`src/rtl/rd_fwft_stage_pkg.sv`:
```
`default_nettype none
// ============================================================================
// Package     : rd_fwft_stage_pkg
// Description : Shared defaults and helpers for the async-FIFO read-side
//               first-word-fall-through output stage.
// Revision    : 1.0 - initial release
// ============================================================================
package rd_fwft_stage_pkg;

    localparam int DSIZE_DEFAULT = 8;

    // Pointer width able to address DEPTH entries; never narrower than 1 bit.
    function automatic int ptr_width(input int depth);
        int w;
        w = 1;
        while ((1 << w) < depth) begin
            w = w + 1;
        end
        return w;
    endfunction

endpackage : rd_fwft_stage_pkg
`default_nettype wire

```
`src/rtl/fwft_buf_mem.sv`:
```
`default_nettype none
// ============================================================================
// Module      : fwft_buf_mem
// Description : DEPTH x DSIZE flop array used as a circular prefetch buffer.
//               Words are written at the tail, read combinationally from the
//               head, and the head advances on a pop.
// Ports       : clk        - clock, all state on rising edge
//               resetn     - synchronous active-low reset
//               i_wr_en    - write i_wr_data at tail, advance tail
//               i_wr_data  - word to store
//               i_pop      - advance head
//               o_rd_data  - word at head (mux of flops)
// Revision    : 1.0 - initial release
// ============================================================================
module fwft_buf_mem #(
    parameter int DSIZE = 8,
    parameter int DEPTH = 3,
    parameter int PTR_W = 2
) (
    input  logic             clk,
    input  logic             resetn,
    input  logic             i_wr_en,
    input  logic [DSIZE-1:0] i_wr_data,
    input  logic             i_pop,
    output logic [DSIZE-1:0] o_rd_data
);

    localparam logic [PTR_W-1:0] LAST_PTR = PTR_W'(DEPTH - 1);

    logic [DSIZE-1:0] mem_q [DEPTH];
    logic [PTR_W-1:0] head_q, head_d;
    logic [PTR_W-1:0] tail_q, tail_d;

    // Explicit wrap compare so non-power-of-two depths stay in range.
    always_comb begin
        head_d = head_q;
        tail_d = tail_q;
        if (i_pop) begin
            head_d = (head_q == LAST_PTR) ? '0 : head_q + 1'b1;
        end
        if (i_wr_en) begin
            tail_d = (tail_q == LAST_PTR) ? '0 : tail_q + 1'b1;
        end
    end

    always_ff @(posedge clk) begin
        if (!resetn) begin
            head_q <= '0;
            tail_q <= '0;
            for (int i = 0; i < DEPTH; i++) begin
                mem_q[i] <= '0;
            end
        end else begin
            head_q <= head_d;
            tail_q <= tail_d;
            if (i_wr_en) begin
                mem_q[tail_q] <= i_wr_data;
            end
        end
    end

    assign o_rd_data = mem_q[head_q];

endmodule : fwft_buf_mem
`default_nettype wire

```
`src/rtl/rd_fwft_stage.sv`:
```
`default_nettype none
// ============================================================================
// Module      : rd_fwft_stage
// Description : Read-side output stage of the async FIFO. Issues reads to the
//               read pointer handler, captures RAM data one cycle later into a
//               small prefetch buffer and presents a first-word-fall-through
//               valid/ready stream, sustaining one word per cycle.
// Ports       : rdclk         - read-domain clock
//               in_resetn     - synchronous active-low reset
//               in_fifo_empty - empty flag from the read pointer handler
//               in_ram_rdata  - RAM read data, valid cycle after a read
//               out_rd_req    - read request to the handler
//               in_ready      - consumer ready
//               out_valid     - buffer head holds a word
//               out_data      - buffer head word
//               out_count     - words currently held in the buffer
// Revision    : 1.0 - initial release
// ============================================================================
module rd_fwft_stage
    import rd_fwft_stage_pkg::*;
#(
    parameter int DSIZE     = DSIZE_DEFAULT,
    parameter int BUF_DEPTH = 3,
    parameter int CNT_W     = 2
) (
    input  logic             rdclk,
    input  logic             in_resetn,
    input  logic             in_fifo_empty,
    input  logic [DSIZE-1:0] in_ram_rdata,
    output logic             out_rd_req,
    input  logic             in_ready,
    output logic             out_valid,
    output logic [DSIZE-1:0] out_data,
    output logic [CNT_W-1:0] out_count
);

    localparam int             PTR_W       = ptr_width(BUF_DEPTH);
    localparam logic [CNT_W:0] DEPTH_LIMIT = (CNT_W + 1)'(BUF_DEPTH);

    logic [CNT_W-1:0] occ_q, occ_d;
    logic             inflight_q, inflight_d;
    logic [CNT_W:0]   credits_used;
    logic             rd_fire;
    logic             pop;

    // A word in flight already owns a buffer slot, so it counts against the
    // credit limit. Only registered state and the empty flag feed the request.
    assign credits_used = {1'b0, occ_q} + {{CNT_W{1'b0}}, inflight_q};
    assign out_rd_req   = !in_fifo_empty && (credits_used < DEPTH_LIMIT);
    assign rd_fire      = out_rd_req && !in_fifo_empty;

    assign out_valid = (occ_q != '0);
    assign pop       = out_valid && in_ready;
    assign out_count = occ_q;

    always_comb begin
        inflight_d = rd_fire;
        occ_d      = occ_q + CNT_W'(inflight_q) - CNT_W'(pop);
    end

    always_ff @(posedge rdclk) begin
        if (!in_resetn) begin
            occ_q      <= '0;
            inflight_q <= 1'b0;
        end else begin
            occ_q      <= occ_d;
            inflight_q <= inflight_d;
        end
    end

    fwft_buf_mem #(
        .DSIZE (DSIZE),
        .DEPTH (BUF_DEPTH),
        .PTR_W (PTR_W)
    ) u_buf_mem (
        .clk       (rdclk),
        .resetn    (in_resetn),
        .i_wr_en   (inflight_q),
        .i_wr_data (in_ram_rdata),
        .i_pop     (pop),
        .o_rd_data (out_data)
    );

endmodule : rd_fwft_stage
`default_nettype wire
```
`config.mk`:
```
export PLATFORM = asap7
export DESIGN_NAME = rd_fwft_stage
export DESIGN_NICKNAME = d
export VERILOG_FILES = /design/src/rtl/rd_fwft_stage_pkg.sv /design/src/rtl/fwft_buf_mem.sv /design/src/rtl/rd_fwft_stage.sv
export SDC_FILE = /design/constraint.sdc
export NUM_CORES = 1
export LEC_CHECK = 0
export BUFFER_PORTS_ARGS = -buffer_cell BUFx2_ASAP7_75t_R
export CAP_MARGIN = 30
export CORE_UTILIZATION = 63
export CORNER = BC
export DETAILED_ROUTE_END_ITERATION = 8
export GPL_ROUTABILITY_DRIVEN = 1
export GPL_TIMING_DRIVEN = 0
export PLACE_DENSITY_LB_ADDON = 0.3
export SETUP_SLACK_MARGIN = 2.0
export SLEW_MARGIN = 20
export SYNTH_ARGS = -nofsm -noshare
export SYNTH_HDL_FRONTEND = slang
export SYNTH_HIERARCHICAL = 1
export SYNTH_MINIMUM_KEEP_SIZE = 0
export SYNTH_SLANG_ARGS = --single-unit
```
`constraint.sdc`:
```
# times in ps, capacitances in fF
create_clock -name rdclk -period 260 [get_ports rdclk]
set_input_delay 78 -clock rdclk [delete_from_list [all_inputs] [get_ports rdclk]]
set_output_delay 78 -clock rdclk [all_outputs]
set_load 2 [all_outputs]
```
`asap7_excerpts/config.mk`:
```
# From asap7/config.mk (excerpt)
# A value set with ?= is a default, which the design's own settings replace.
export DONT_USE_CELLS          = *x1p*_ASAP7* *xp*_ASAP7*
export DONT_USE_CELLS          += SDF* ICG*
export IO_PLACER_H             ?= M4
export IO_PLACER_V             ?= M5
export PLACE_DENSITY ?= 0.60
export MIN_ROUTING_LAYER       ?= M2
export MIN_CLK_ROUTING_LAYER   ?= M4
export MAX_ROUTING_LAYER       ?= M7
```
`asap7_excerpts/tech.lef`:
```
# From asap7/lef/asap7_tech_1x_201209.lef (excerpt)
LAYER M2
  TYPE ROUTING ;
  DIRECTION HORIZONTAL ;
  WIDTH 0.018 ;
  PITCH 0.045 0.036 ;
END M2
LAYER M3
  TYPE ROUTING ;
  DIRECTION VERTICAL ;
  PITCH 0.036 ;
  WIDTH 0.018 ;
END M3
LAYER M4
  TYPE ROUTING ;
  DIRECTION HORIZONTAL ;
  PITCH 0.048 ;
  WIDTH 0.024 ;
END M4
LAYER M5
  TYPE ROUTING ;
  DIRECTION VERTICAL ;
  PITCH 0.048 ;
  WIDTH 0.024 ;
END M5
LAYER M6
  TYPE ROUTING ;
  DIRECTION HORIZONTAL ;
  PITCH 0.064 ;
  WIDTH 0.032 ;
END M6
LAYER M7
  TYPE ROUTING ;
  DIRECTION VERTICAL ;
  PITCH 0.064 ;
  WIDTH 0.032 ;
  TYPE ROUTING ;
  DIRECTION VERTICAL ;
END M7
# From asap7/lef/asap7sc7p5t_28_R_1x_220121a.lef (excerpt)
SITE asap7sc7p5t
  CLASS CORE ;
  SIZE 0.054 BY 0.270 ;
END asap7sc7p5t
```
`asap7_excerpts/setRC.tcl`:
```
# From asap7/setRC.tcl (excerpt)
# kohm/um and fF/um, for estimates until the routed wires are extracted.
set_layer_rc -layer M2 -resistance 4.62311E-02 -capacitance 1.84542E-01
set_layer_rc -layer M3 -resistance 3.63251E-02 -capacitance 1.53955E-01
set_layer_rc -layer M4 -resistance 2.03083E-02 -capacitance 1.89434E-01
set_layer_rc -layer M5 -resistance 1.93005E-02 -capacitance 1.71593E-01
set_layer_rc -layer M6 -resistance 1.18619E-02 -capacitance 1.76146E-01
set_layer_rc -layer M7 -resistance 1.25311E-02 -capacitance 1.47030E-01
set_wire_rc -signal -resistance 3.23151E-02 -capacitance 1.73323E-01
set_wire_rc -clock -resistance 5.13971E-02 -capacitance 1.44549E-01
```
`asap7_excerpts/cells.lib`:
```
/* Excerpt of the cell library that the flow read, with its values unchanged. Cells: for some kinds
   of gate, the type with the most total area after synthesis of the first run. It also covers part
   of the worst setup path after layout of the first run. Some of that path's arcs have their delay
   table, with only the index points near the path's slews and loads. Where several tables fit an
   arc's edges, the slowest sets its delay; tables that set no delay on this path are left out. The
   other tables are samples, cut to their first index points. Units and nominal conditions, the same
   in each file, are given once. Other cells, attributes and tables are omitted. */
/* asap7/lib/NLDM/asap7sc7p5t_AO_RVT_FF_nldm_211120.lib.gz */
library (asap7sc7p5t_AO_RVT_FF_nldm_211120) {
  delay_model : table_lookup;
  capacitive_load_unit (1,ff);
  leakage_power_unit : "1pW";
  time_unit : "1ps";
  voltage_unit : "1V";
  input_threshold_pct_fall : 50;
  input_threshold_pct_rise : 50;
  nom_temperature : 0;
  nom_voltage : 0.77;
  output_threshold_pct_fall : 50;
  output_threshold_pct_rise : 50;
  slew_lower_threshold_pct_fall : 10;
  slew_lower_threshold_pct_rise : 10;
  slew_upper_threshold_pct_fall : 90;
  slew_upper_threshold_pct_rise : 90;
  operating_conditions (PVT_0P77V_0C) {
    process : 1;
    temperature : 0;
    voltage : 0.77;
  }
  lu_table_template (delay_template_7x7_x1) {
    variable_1 : input_net_transition;
    variable_2 : total_output_net_capacitance;
  }
  cell (AO21x1_ASAP7_75t_R) {
    area : 0.08748;
    pin (Y) {
      direction : output;
      function : "(A1 * A2) + (B)";
      timing () {
        related_pin : "B";
        timing_sense : positive_unate;
        timing_type : combinational;
        when : "(!A1 * A2)";
        cell_fall (delay_template_7x7_x1) {
          index_1 ("5, 10");
          index_2 ("0.72, 1.44, 2.88");
          values ( \
            "14.9859, 17.1689, 20.9613", \
            "16.1007, 18.2854, 22.0666" \
          );
        }
      }
    }
    pin (A1) {
      direction : input;
      capacitance : 0.620008;
    }
    pin (A2) {
      direction : input;
      capacitance : 0.634173;
    }
    pin (B) {
      direction : input;
      capacitance : 0.634463;
    }
  }
}
/* asap7/lib/NLDM/asap7sc7p5t_INVBUF_RVT_FF_nldm_220122.lib.gz */
library (asap7sc7p5t_INVBUF_RVT_FF_nldm_211120) {
  lu_table_template (delay_template_7x7_x1) {
    variable_1 : input_net_transition;
    variable_2 : total_output_net_capacitance;
  }
  cell (BUFx3_ASAP7_75t_R) {
    area : 0.08748;
    pin (Y) {
      direction : output;
      function : "A";
      timing () {
        related_pin : "A";
        timing_sense : positive_unate;
        timing_type : combinational;
        cell_rise (delay_template_7x7_x1) {
          index_1 ("10, 20, 40");
          index_2 ("5.76, 11.52");
          values ( \
            "17.6644, 22.9715", \
            "20.3944, 25.6585", \
            "24.0605, 29.4169" \
          );
        }
        cell_fall (delay_template_7x7_x1) {
          index_1 ("10, 20");
          index_2 ("1.44, 2.88, 5.76");
          values ( \
            "13.7892, 15.4008, 18.1104", \
            "16.8735, 18.4813, 21.196" \
          );
        }
      }
    }
    pin (A) {
      direction : input;
      capacitance : 0.693513;
    }
  }
  cell (BUFx6f_ASAP7_75t_R) {
    area : 0.1458;
    pin (Y) {
      direction : output;
      function : "A";
      timing () {
        related_pin : "A";
        timing_sense : positive_unate;
        timing_type : combinational;
        cell_rise (delay_template_7x7_x1) {
          index_1 ("10, 20, 40");
          index_2 ("5.76, 11.52");
          values ( \
            "14.4453, 17.3573", \
            "17.0001, 19.9247", \
            "20.5212, 23.5191" \
          );
        }
      }
    }
    pin (A) {
      direction : input;
      capacitance : 1.33316;
    }
  }
  cell (INVx1_ASAP7_75t_R) {
    area : 0.04374;
    leakage_power () {
      value : 32.6162;
    }
    pin (Y) {
      direction : output;
      function : "!A";
    }
    pin (A) {
      direction : input;
      capacitance : 0.683716;
    }
  }
}
/* asap7/lib/NLDM/asap7sc7p5t_OA_RVT_FF_nldm_211120.lib.gz */
library (asap7sc7p5t_OA_RVT_FF_nldm_211120) {
  lu_table_template (delay_template_7x7_x1) {
    variable_1 : input_net_transition;
    variable_2 : total_output_net_capacitance;
  }
  power_lut_template (power_template_7x7_x1) {
    variable_1 : input_transition_time;
    variable_2 : total_output_net_capacitance;
  }
  cell (OA211x2_ASAP7_75t_R) {
    area : 0.11664;
    leakage_power () {
      value : 109.87;
    }
    pin (Y) {
      direction : output;
      function : "(A1 * B * C) + (A2 * B * C)";
      timing () {
        related_pin : "B";
        timing_sense : positive_unate;
        timing_type : combinational;
        when : "(A1 * A2 * C)";
        cell_fall (delay_template_7x7_x1) {
          index_1 ("5, 10");
          index_2 ("1.44, 2.88, 5.76");
          values ( \
            "25.5709, 28.4498, 33.0229", \
            "27.1545, 30.0301, 34.6137" \
          );
        }
      }
      internal_power () {
        related_pin : "C";
        when : "(!A1 * A2 * B)";
        rise_power (power_template_7x7_x1) {
          index_1 ("5, 10");
          index_2 ("1.44, 2.88");
          values ( \
            "0.241871, 0.248194", \
            "0.239628, 0.245737" \
          );
        }
      }
    }
    pin (A1) {
      direction : input;
      capacitance : 0.541166;
    }
    pin (A2) {
      direction : input;
      capacitance : 0.570419;
    }
    pin (B) {
      direction : input;
      capacitance : 0.437017;
    }
    pin (C) {
      direction : input;
      capacitance : 0.447261;
    }
  }
}
/* asap7/lib/NLDM/asap7sc7p5t_SIMPLE_RVT_FF_nldm_211120.lib.gz */
library (asap7sc7p5t_SIMPLE_RVT_FF_nldm_250407) {
  lu_table_template (delay_template_7x7) {
    variable_1 : input_net_transition;
    variable_2 : total_output_net_capacitance;
  }
  cell (NAND2x1_ASAP7_75t_R) {
    area : 0.08748;
    cell_leakage_power : 73.0228;
    leakage_power () {
      value : 73.0228;
    }
    pin (Y) {
      direction : output;
      function : "(!A) + (!B)";
      timing () {
        related_pin : "B";
        timing_sense : negative_unate;
        timing_type : combinational;
        cell_fall (delay_template_7x7) {
          index_1 ("10, 20");
          index_2 ("0.72, 1.44");
          values ( \
            "6.2146, 8.04685", \
            "7.52647, 9.95867" \
          );
        }
      }
    }
    pin (A) {
      direction : input;
      capacitance : 1.07898;
    }
    pin (B) {
      direction : input;
      capacitance : 1.08055;
    }
  }
}
/* asap7/lib/NLDM/asap7sc7p5t_SEQ_RVT_FF_nldm_220123.lib */
library (asap7sc7p5t_SEQ_RVT_FF_nldm_220123) {
  lu_table_template (delay_template_7x7) {
    variable_1 : input_net_transition;
    variable_2 : total_output_net_capacitance;
  }
  power_lut_template (passive_power_template_7x1) {
    variable_1 : input_transition_time;
  }
  cell (DFFHQNx1_ASAP7_75t_R) {
    area : 0.2916;
    leakage_power () {
      value : 150.698;
    }
    pin (QN) {
      direction : output;
      function : "IQN";
      timing () {
        related_pin : "CLK";
        timing_sense : non_unate;
        timing_type : rising_edge;
        cell_rise (delay_template_7x7) {
          index_1 ("20, 40");
          index_2 ("0.72, 1.44, 2.88");
          values ( \
            "37.8917, 41.225, 46.6707", \
            "41.5975, 44.9369, 50.3807" \
          );
        }
      }
    }
    pin (CLK) {
      direction : input;
      capacitance : 0.52201;
      internal_power () {
        when : "(!D * !QN)";
        fall_power (passive_power_template_7x1) {
          index_1 ("5, 10, 20");
          values ( \
            "0.729938, 0.724046, 0.718802" \
          );
        }
      }
    }
    pin (D) {
      direction : input;
      capacitance : 0.62135;
    }
    ff (IQN,IQNN) {
      clocked_on : "CLK";
      next_state : "!D";
    }
  }
}
```
The excerpt's cells in the synthesized netlist of the first run
{"cell_type": "DFFHQNx1", "n": 41, "total_area_um2": 11.956}
{"cell_type": "OA211x2", "n": 32, "total_area_um2": 3.732}
{"cell_type": "NAND2x1", "n": 26, "total_area_um2": 2.274}
{"cell_type": "INVx1", "n": 29, "total_area_um2": 1.268}
{"cell_type": "BUFx6f", "n": 7, "total_area_um2": 1.021}
{"cell_type": "AO21x1", "n": 9, "total_area_um2": 0.787}
{"cell_type": "BUFx3", "n": 3, "total_area_um2": 0.262}
{"cell_type": "types not in the excerpt (20)", "n": 75, "total_area_um2": 7.829}
{"cell_type": "total", "n": 222, "total_area_um2": 29.131}

Worst setup path after layout of the first run, arc by arc
With extracted wires. A load is pins plus wire; the timer also models wire resistance, so a delay can differ from the table's value at that load.
{"block": "layout_path_start", "kind": "register -> output", "launch_clk_at_ps": 39.6}
{"cell_type": "DFFHQNx1", "arc": "CLK -> QN", "edge_in_out": "rise -> rise", "input_wire_delay_ps": 0.0, "input_transition_ps": 27.1, "fanout": 1, "load_cap_fF": 1.49, "cell_delay_ps": 42.7, "t_out_ps": 82.3}
{"cell_type": "BUFx3", "arc": "A -> Y", "edge_in_out": "rise -> rise", "input_wire_delay_ps": 0.2, "input_transition_ps": 17.6, "fanout": 5, "load_cap_fF": 6.04, "cell_delay_ps": 19.8, "t_out_ps": 102.2}
{"cell_type": "BUFx6f", "arc": "A -> Y", "edge_in_out": "rise -> rise", "input_wire_delay_ps": 0.5, "input_transition_ps": 15.8, "fanout": 5, "load_cap_fF": 6.60, "cell_delay_ps": 16.0, "t_out_ps": 118.8}
{"cell_type": "NAND2x1", "arc": "B -> Y", "edge_in_out": "rise -> fall", "input_wire_delay_ps": 1.1, "input_transition_ps": 11.0, "fanout": 1, "load_cap_fF": 0.53, "cell_delay_ps": 5.8, "t_out_ps": 125.7}
{"cell_type": "OA211x2", "arc": "B -> Y", "edge_in_out": "fall -> fall", "input_wire_delay_ps": 0.0, "input_transition_ps": 7.3, "fanout": 1, "load_cap_fF": 0.71, "cell_delay_ps": 24.9, "t_out_ps": 150.6}
{"cell_type": "AO21x1", "arc": "B -> Y", "edge_in_out": "fall -> fall", "input_wire_delay_ps": 0.1, "input_transition_ps": 9.5, "fanout": 1, "load_cap_fF": 1.21, "cell_delay_ps": 17.4, "t_out_ps": 168.1}
{"cell_type": "BUFx3", "arc": "A -> Y", "edge_in_out": "fall -> fall", "input_wire_delay_ps": 0.1, "input_transition_ps": 10.3, "fanout": 1, "load_cap_fF": 2.11, "cell_delay_ps": 14.5, "t_out_ps": 182.8}
{"block": "layout_capture", "arrival_ps": 183.0, "t_required_ps": 182.0, "setup_slack_ps": -1.0}

==> results.json, run 1 <==
{
  "ff2ff_path_depth": 6,
  "place.gp.congestion": 0.5007,
  "drtIter0Drc": 53,
  "relSlewSlack": 0.8403,
  "seq_area_um2": 11.96,
  "yosysWarningCount": 33,
  "synth_compound_area_frac": 0.2362,
  "die_h_um": 8.799,
  "final_cell_mix": "DFFHQNx1 (41), OA211x2 (32), INVx1 (29)",
  "row_count": 24,
  "fillCellCount": 236,
  "critPathSlowestCell": "DFFHQNx1",
  "overflow": 0,
  "vias": 2057,
  "cp_slowest_stage_delay_ps": 43,
  "path_clk_slew_ps": 27,
  "ant_nets": 0,
  "die_x_um": 8.799,
  "cts_root_buffer": "BUFx2",
  "crit_fanout": 5,
  "instances_no_fill": 303,
  "min_path_cells": 2,
  "fin_crit_sh": 1.004,
  "final_area_um2": 33.48,
  "hold_start": "u_buf_mem/mem_q[3][4]$_DFFE_PP_",
  "worst_slack_ps": -0.9551,
  "synthSimpleGateAreaFrac": 0.2402,
  "hold_end": "u_buf_mem/mem_q[3][4]$_DFFE_PP_",
  "clock_power_share": 0.321,
  "netlist_area_um2": 29.13,
  "syn2layout_area_growth_pct": 14.91,
  "final_layout_size_suffix_gt1_frac": 0.4471,
  "start_util": 0.6660,
  "power_density_mw_per_mm2": 14820,
  "outcome": "finished with violations",
  "fmax_mhz": 3832,
  "multi_input_area_um2": 14.06,
  "setup_tns_ps": -0.9551,
  "worstSkewPairLatency_ps": 39,
  "cts_tree": "built",
  "timing.rr.end": "u_buf_mem/mem_q[0][6]$_SDFFCE_PN0P_",
  "dp.cells": 293,
  "antenna_cells": 0,
  "crit_top_cell": "BUFx3",
  "switching_share": 0.2464,
  "cts_sinks": 41,
  "hp-class": "reg2reg",
  "ios": 24,
  "r2r_setup_slack_ps": 92,
  "yosysTopAreaCell": "DFFHQNx1",
  "cellLeakagePower_nw": 23.48,
  "path_cells": "BUFx3, BUFx6f, NAND2x1, OA211x2, AO21x1, BUFx3",
  "cts_max_level": 2,
  "setup_viol": 1,
  "synthesis.nets": 234,
  "layout.nets": 266,
  "synthTopCellsByArea": "DFFHQNx1 (41%), OA211x2 (13%), NAND2x1 (7.8%), OA21x2 (7.4%), INVx1 (4.4%)",
  "wl_per_cell_um": 1.782,
  "netSwitchingPower_uw": 122.2,
  "synth_xor_area_frac": 0.006006,
  "p_int_uw": 373.8,
  "viasPerCell": 6.789,
  "ys_seq_elements": 41,
  "portBuffers": 23,
  "synth_top_area_frac": 0.4104,
  "ys_types": 27,
  "skew_ps": 3.429,
  "numCtsBuffers": 5,
  "rsz0062_at_grt": "true",
  "hold_violations": 0,
  "grt_pass1_vias": 1920,
  "dr.pass1.iters": 3,
  "design.core.area_um2": 43.74,
  "grt_start_max_net_pins": 13,
  "drv_slew": 0,
  "ys.flop_type": "DFFHQNx1",
  "wl_um": 540,
  "synth_comb_area_leader": "simple AND/OR/NAND/NOR gates",
  "syn_inst": 222,
  "async_reset_ff_frac": 0,
  "r2r-start": "inflight_q$_SDFF_PN0_",
  "placed_cell_area_um2": 32.21,
  "post-route-drc-count": 0,
  "avgSynthCellArea_um2": 0.1312,
  "synth_fa_ha_area_frac": 0,
  "grtUsageTotal": 0.09090,
  "synth_seq_area_share": 0.4104,
  "cts_buffer_depth": 2,
  "ir_drop_mv": 2.739,
  "final_common_cell": "DFFHQNx1",
  "dp_hpwl_um": 400.1,
  "worst_slew_pin_slew_ps": 51.09,
  "grt_pass1_wl_um": 880,
  "worst_setup_path_start_kind": "register",
  "maxCapViolCount": 0,
  "crit_required_ps": 182,
  "violations": "negative setup slack",
  "period_needed_ps": 261.0,
  "cp_data_arrival_time_ps": 183,
  "seqPwrFrac": 0.522,
  "crit_type": "reg2out",
  "fp.dieArea_um2": 77.42,
  "cp-end-kind": "primary output",
  "pwr-share-comb": 0.158
}
[sequential cells by signal (all words and copies together) (netlist names), named ones only]
signal / flops
inflight_q: 1
u_buf_mem/tail_q: 2
u_buf_mem/mem_q: 32
u_buf_mem/head_q: 2
out_count: 2
[worst max path at each step]
stage                  start     endpoint  cells after the start
global route        register  out_data[1]                      6
CTS                 register  out_data[6]                      6
floorplan           register  out_data[0]                      5
global placement    register  out_data[6]                      6
finish              register  out_data[6]                      6
detailed placement  register  out_data[6]                      6
[cell families (layout without fill, tap and decap cells)]
kind of cell	after synthesis	count (layout)
AO/OA/AOI/OAI	64	64
XOR/XNOR	1	1
buffers and inverters	47	80
flip-flops	41	41
AND/OR/NAND/NOR	69	69
[layout make-up]
class,instances,share of cell area
Buffer,14,0.04834
Clock buffer,8,0.02700
Inverter,33,0.04617
Multi-Input combinational cell,134,0.4199
Sequential cell,41,0.3571
Tap cell,48,0.04181
Timing Repair Buffer,25,0.05967
[cell usage after synthesis (all sizes together) (3+ instances only)]
master	number
AND3	3
DFFHQN	41
NOR2	7
NAND2	27
OA211	32
OA21	21
AO21	10
BUF	14
AND2	4
OR5	8
OR4	9
OR3	8
INV	33
[through the flow]
stage / setup slack (ps) / hold WS (ps) / power [mW] / utilization
floorplan: 64.74 / 45.42 / 0.3255 / -
global placement: 43.97 / 46.39 / 0.3435 / 0.7363
detailed placement: 44.55 / 46.70 / 0.3446 / 0.7363
CTS: 1.818 / 47.34 / 0.4952 / 0.7640
global route: -4.099 / 48.82 / 0.5064 / 0.7653
finish: -0.9551 / 47.36 / 0.4960 / 0.7653
[what timing repair did]
action,4_1_cts,5_1_grt
gates cloned,1,0
endpoints found under the hold margin,0,0
setup buffers,1,0
hold buffers,0,0
resized for setup,7,4
pin swaps,0,1
setup endpoints to repair,6,8
[worst max-delay path, delay by kind of cell, from the launching register on]
| kind | cells | cell delay (ps) |
|---|---|---|
| compound gates | 2 | 42 |
| flops | 1 | 43 |
| buf+inv | 3 | 50 |
| simple gates | 1 | 6 |
[metal layers]
layer	vias up	track usage	wire, um
M6	0	0	0
M3	145	0.2028	279
M5	0	0.02862	15
M1	833	-	-
M2	1061	0.1766	186
M7	-	0	0
M4	18	0.02949	59
[power by group through the flow]
stage / logic, mW / registers, mW / clock network [mW]
finish: 0.0783 / 0.259 / 0.159
global route: 0.0813 / 0.259 / 0.166
CTS: 0.0774 / 0.259 / 0.159
detailed placement: 0.0764 / 0.268 / 0
global placement: 0.0756 / 0.268 / 0
floorplan: 0.0582 / 0.267 / 0
Note: power is estimated with default switching activity, not from simulation.
==> run 2, diff against run 1 <==
--- a/config.mk
+++ b/config.mk
@@ -12,7 +12,7 @@
 export DETAILED_ROUTE_END_ITERATION = 8
 export GPL_ROUTABILITY_DRIVEN = 1
 export GPL_TIMING_DRIVEN = 0
-export PLACE_DENSITY_LB_ADDON = 0.3
+export PLACE_DENSITY = 0.87
 export SETUP_SLACK_MARGIN = 2.0
 export SLEW_MARGIN = 20
 export SYNTH_ARGS = -nofsm -noshare
==> results.json, run 2 (synthesis gave the netlist of run 1 again) <==
{
  "final_area_um2": 33.20,
  "drv_slew": 0,
  "instances_no_fill": 304,
  "crit_type": "reg2out",
  "layout.nets": 267,
  "overflow": 0,
  "crit_family": "buffers and inverters",
  "die_h_um": 8.799,
  "grt_pass1_vias": 1928,
  "die_x_um": 8.799,
  "hold_violations": 0,
  "skew_ps": 2.874,
  "cts_buffer_depth": 2,
  "largest_register_ffs": 32,
  "cp_slowest_stage_delay_ps": 39,
  "placed_cell_area_um2": 32.21,
  "fin_hold_ws_ps": 47.11,
  "place.gp.congestion": 0.5239,
  "cts_sinks": 41,
  "design.core.area_um2": 43.74,
  "wl_um": 547,
  "dp.cells": 293,
  "fmax_mhz": 3925,
  "cts_max_level": 2,
  "setup_tns_ps": 0,
  "ios": 24,
  "dp_hpwl_um": 391.1,
  "final_core_util": 0.7590,
  "grtUsageTotal": 0.08987,
  "antenna_cells": 0,
  "ff2ff_path_depth": 6,
  "critPathSlowestCell": "DFFHQNx1",
  "hp-class": "reg2reg",
  "post-route-drc-count": 0,
  "r2r-start": "inflight_q$_SDFF_PN0_",
  "fillCellCount": 231,
  "worst_setup_path_start_kind": "register",
  "start_util": 0.6660,
  "portBuffers": 23,
  "cp-end-kind": "primary output",
  "final_cell_mix": "DFFHQNx1 (41), OA211x2 (32), BUFx2 (29), INVx1 (29), NAND2x1 (26)",
  "cts_tree": "built",
  "r2r_setup_slack_ps": 92,
  "worst_slew_pin_slew_ps": 53.35,
  "crit_required_ps": 182,
  "hold_start": "u_buf_mem/mem_q[3][0]$_DFFE_PP_",
  "vias": 2121,
  "path_clk_slew_ps": 25,
  "critical_path_buf_inv_count": 3,
  "viasPerCell": 6.977,
  "maxCapViolCount": 0,
  "fp.dieArea_um2": 77.42,
  "final_common_cell": "DFFHQNx1",
  "wl_per_cell_um": 1.799,
  "fin_crit_sh": 0.9799,
  "setup_viol": 0,
  "worstSkewPairLatency_ps": 38,
  "grt_start_max_net_pins": 12,
  "grt_pass1_wl_um": 874,
  "outcome": "finished, final reports clean",
  "hold_end": "u_buf_mem/mem_q[3][0]$_DFFE_PP_",
  "syn2layout_area_growth_pct": 13.96,
  "crit_fanout": 6,
  "dr.pass1.iters": 4,
  "numCtsBuffers": 5,
  "period_needed_ps": 254.8,
  "drtIter0Drc": 40,
  "min_path_cells": 2,
  "rsz0062_at_grt": "true",
  "cts_root_buffer": "BUFx2",
  "row_count": 24,
  "path_cells": "BUFx3, BUFx4f, NAND2x1, OA211x2, AO21x1, BUFx2",
  "timing.rr.end": "u_buf_mem/mem_q[0][6]$_SDFFCE_PN0P_",
  "ant_nets": 0,
  "final_layout_size_suffix_gt1_frac": 0.4492,
  "relSlewSlack": 0.8333,
  "top_register": "u_buf_mem/mem_q",
  "cellLeakagePower_nw": 23.13,
  "cp_data_arrival_time_ps": 177,
  "ir_drop_mv": 2.545,
  "power_density_mw_per_mm2": 13590
}
[run 2: worst max path at each step]
stage                        endpoint      from  cells after the start
after detailed placement  out_data[5]  register                      5
after floorplan           out_data[0]  register                      5
after global routing      out_data[4]  register                      6
final                     out_data[4]  register                      6
after CTS                 out_data[5]  register                      5
after global placement    out_data[3]  register                      6
[run 2: cell type report]
type / count / area [um2] / area share
inverters: 33 / 1.545 / 0.04655
clock buffers: 8 / 0.5832 / 0.01757
multi-input cells: 134 / 14.06 / 0.4234
well taps: 48 / 1.400 / 0.04216
flip-flops and latches: 41 / 11.96 / 0.3601
plain buffers: 14 / 1.618 / 0.04875
repair buffers: 26 / 2.041 / 0.06148
[run 2: timing repair]
item                                    CTS  global route
endpoints found under the hold margin     0             0
endpoints found under the setup margin    0             7
setup buffers                             0             2
hold buffers                              0             0
resized for setup                         0             9
[run 2: power by group]
group	switching (mW)	internal, mW	total [mW]
Sequential	0.00862	0.250	0.259
Clock	0.0734	0.0407	0.114
Combinational	0.0379	0.0407	0.0786
[run 2: worst min-delay path, delay by kind of cell, from the launching register on]
kind | cells | cell delay (ps)
compound gates | 1 | 16
buf+inv | 1 | 7
flops | 1 | 37
[run 2: metal layers]
metal	up-vias	routed length, um	track usage
M1	836	-	-
M2	1126	192	0.1941
M3	141	275	0.1888
M4	18	66	0.02842
M5	0	12	0.02245
M6	0	0	0
M7	-	0	0
[run 2: metrics by stage]
| step | worst slack (ps) | power [mW] |
|---|---|---|
| after global placement | 47.43 | 0.3440 |
| after CTS | 3.233 | 0.4491 |
| after floorplan | 64.74 | 0.3255 |
| after global routing | 0.4099 | 0.4610 |
| final | 5.222 | 0.4512 |
| after detailed placement | 48.15 | 0.3448 |
==> run 3, diff against run 2 <==
--- a/config.mk
+++ b/config.mk
@@ -7,16 +7,14 @@
 export LEC_CHECK = 0
 export BUFFER_PORTS_ARGS = -buffer_cell BUFx2_ASAP7_75t_R
 export CAP_MARGIN = 30
-export CORE_UTILIZATION = 63
+export CORE_UTILIZATION = 62
 export CORNER = BC
 export DETAILED_ROUTE_END_ITERATION = 8
 export GPL_ROUTABILITY_DRIVEN = 1
 export GPL_TIMING_DRIVEN = 0
-export PLACE_DENSITY = 0.87
+export PLACE_DENSITY = 0.86
 export SETUP_SLACK_MARGIN = 2.0
 export SLEW_MARGIN = 20
 export SYNTH_ARGS = -nofsm -noshare
 export SYNTH_HDL_FRONTEND = slang
-export SYNTH_HIERARCHICAL = 1
-export SYNTH_MINIMUM_KEEP_SIZE = 0
 export SYNTH_SLANG_ARGS = --single-unit
==> results.json, run 3 <==
{
  "r2r_setup_slack_ps": 105,
  "row_count": 24,
  "top_register": "u_buf_mem.mem_q",
  "crit_required_ps": 182,
  "syn2layout_area_growth_pct": 14.25,
  "critPathSlowestCell": "DFFHQNx2",
  "yosysMostFrequentCell": "NAND2x1",
  "final_layout_size_suffix_gt1_frac": 0.4139,
  "synth_compound_area_frac": 0.2408,
  "worst_slew_pin_slew_ps": 36.67,
  "post-route-drc-count": 0,
  "drv_slew": 0,
  "final_area_um2": 31.55,
  "final_cell_mix": "NAND2x1 (43), DFFHQNx1 (40), OA211x2 (32)",
  "fillCellCount": 222,
  "grtUsageTotal": 0.08051,
  "critical_path_buf_inv_count": 2,
  "cts_max_level": 2,
  "syn_inst": 212,
  "synthesis.nets": 224,
  "worst_setup_path_start_kind": "register",
  "power_density_mw_per_mm2": 13780,
  "skew_ps": 3.216,
  "dp_slack_ps": 32.80,
  "path_clk_slew_ps": 25,
  "final_core_util": 0.7331,
  "overflow": 0,
  "ctsHoldBuffers": 0,
  "cp_data_arrival_time_ps": 178,
  "cp_slowest_stage_delay_ps": 52,
  "synth_top_area_frac": 0.4329,
  "dr.pass1.iters": 2,
  "ant_nets": 0,
  "setup_tns_ps": 0,
  "cp-end-kind": "primary output",
  "rsz0062_at_grt": "true",
  "hold_violations": 0,
  "fin_hold_ws_ps": 45.79,
  "cts_buffer_depth": 2,
  "dp.cells": 283,
  "dp_hpwl_um": 328.2,
  "ios": 24,
  "outcome": "finished, final reports clean",
  "placed_cell_area_um2": 30.69,
  "synthTopCellsByArea": "DFFHQNx1 (43%), NAND2x1 (14%), OA211x2 (14%), AO21x1 (5.4%), OA21x2 (5.2%)",
  "worstSkewPairLatency_ps": 39,
  "crit_family": "flip-flops",
  "die_x_um": 8.673,
  "ys.flop_type": "DFFHQNx1",
  "ir_drop_mv": 2.516,
  "antenna_cells": 0,
  "fmax_mhz": 3908,
  "ys_top_cells_by_count": "NAND2x1 (43), DFFHQNx1 (41), OA211x2 (32), INVx1 (23), AO21x1 (17)",
  "fin_crit_sh": 0.9842,
  "period_needed_ps": 255.9,
  "vias": 1813,
  "ys_types": 18,
  "crit_fanout": 10,
  "avgSynthCellArea_um2": 0.1303,
  "power_uw": 434.7,
  "start_util": 0.6416,
  "grt_pass1_vias": 1697,
  "portBuffers": 23,
  "crit_type": "reg2out",
  "netlist_area_um2": 27.62,
  "synth_fa_ha_area_frac": 0,
  "hp-class": "reg2reg",
  "grt_pass1_wl_um": 766,
  "wl_um": 466,
  "fp.dieArea_um2": 75.22,
  "numCtsBuffers": 5,
  "relSlewSlack": 0.8854,
  "cts_root_buffer": "BUFx2",
  "synth_seq_area_share": 0.4329,
  "wl_per_cell_um": 1.596,
  "final_common_cell": "NAND2x1",
  "yosysWarningCount": 1,
  "async_reset_ff_frac": 0,
  "place.gp.congestion": 0.5013,
  "layout.nets": 255,
  "drtIter0Drc": 27,
  "synthSimpleGateAreaFrac": 0.2165,
  "cts_sinks": 41,
  "viasPerCell": 6.209,
  "largest_register_ffs": 32,
  "synth_xor_area_frac": 0.005808,
  "grt_start_max_net_pins": 12,
  "yosysTopAreaCell": "DFFHQNx1",
  "design.core.area_um2": 43.04,
  "ys_seq_elements": 41,
  "setup_viol": 0,
  "die_h_um": 8.673,
  "cts_tree": "built",
  "maxCapViolCount": 0,
  "instances_no_fill": 292,
  "worst_slack_ps": 4.098,
  "path_cells": "BUFx6f, NAND2x1, OA211x2, AO21x1, BUFx3",
  "cellLeakagePower_nw": 21.34,
  "synth_comb_area_leader": "compound AO/OA/AOI/OAI gates"
}
run 3: worst register-to-register path, stage by stage, from the launching register on:
cell and delay, ps:
DFFHQNx1 48, INVx1 12, OR3x1 24, BUFx6f 18, BUFx6f 18, NAND2x1 8
OA211x2 20
run 3: repair_timing:
| action | CTS | global route |
|---|---|---|
| pin swaps | 0 | 0 |
| setup endpoints to repair | 8 | 8 |
| cloned | 0 | 0 |
| hold endpoints to repair | 0 | 0 |
| setup buffers | 1 | 0 |
| resized for setup | 7 | 4 |
run 3: report_power, final:
part	internal (mW)	leakage (nW)	switching, mW
logic	0.0351	14.4	0.0296
clock network	0.0406	0.348	0.0719
registers	0.249	6.56	0.00858
run 3: final timing paths:
check	from	endpoint	cells past startpoint
hold reg to reg	u_buf_mem.mem_q[3][3]$_DFFE_PP_	u_buf_mem.mem_q[3][3]$_DFFE_PP_	2
setup reg to reg	u_buf_mem.tail_q[0]$_SDFFE_PN0P_	u_buf_mem.mem_q[0][6]$_SDFFCE_PN0P_	6
setup / recovery	register	out_data[0]	5
hold / removal	u_buf_mem.mem_q[3][3]$_DFFE_PP_	u_buf_mem.mem_q[3][3]$_DFFE_PP_	2
run 3: metal layers:
layer / up-vias / wire, um / track usage / part of all wire
M1: 763 / - / - / -
M3: 102 / 212 / 0.1568 / 0.45
M2: 929 / 189 / 0.1862 / 0.41
M5: 0 / 15 / 0.02545 / 0.032
M4: 19 / 48 / 0.02323 / 0.10
M6: 0 / 0 / 0 / 0
M7: - / 0 / 0 / 0
run 3: cells by family (layout without fill, tap and decap cells):
kind of cell,after synthesis,in the layout
and+or+nand+nor,68,68
AOI/OAI and AO/OA,63,63
DFF,41,41
buffers and inverters,39,71
xor gates and xnor gates,1,1
run 3: layout make-up:
cell class | count | area [um2] | area share
Buffer | 15 | 1.910 | 0.06054
Clock buffer | 8 | 0.5832 | 0.01848
Inverter | 24 | 1.094 | 0.03466
Multi-Input combinational cell | 132 | 12.79 | 0.4053
Sequential cell | 41 | 11.97 | 0.3794
Tap cell | 48 | 1.400 | 0.04436
Timing Repair Buffer | 24 | 1.808 | 0.05730
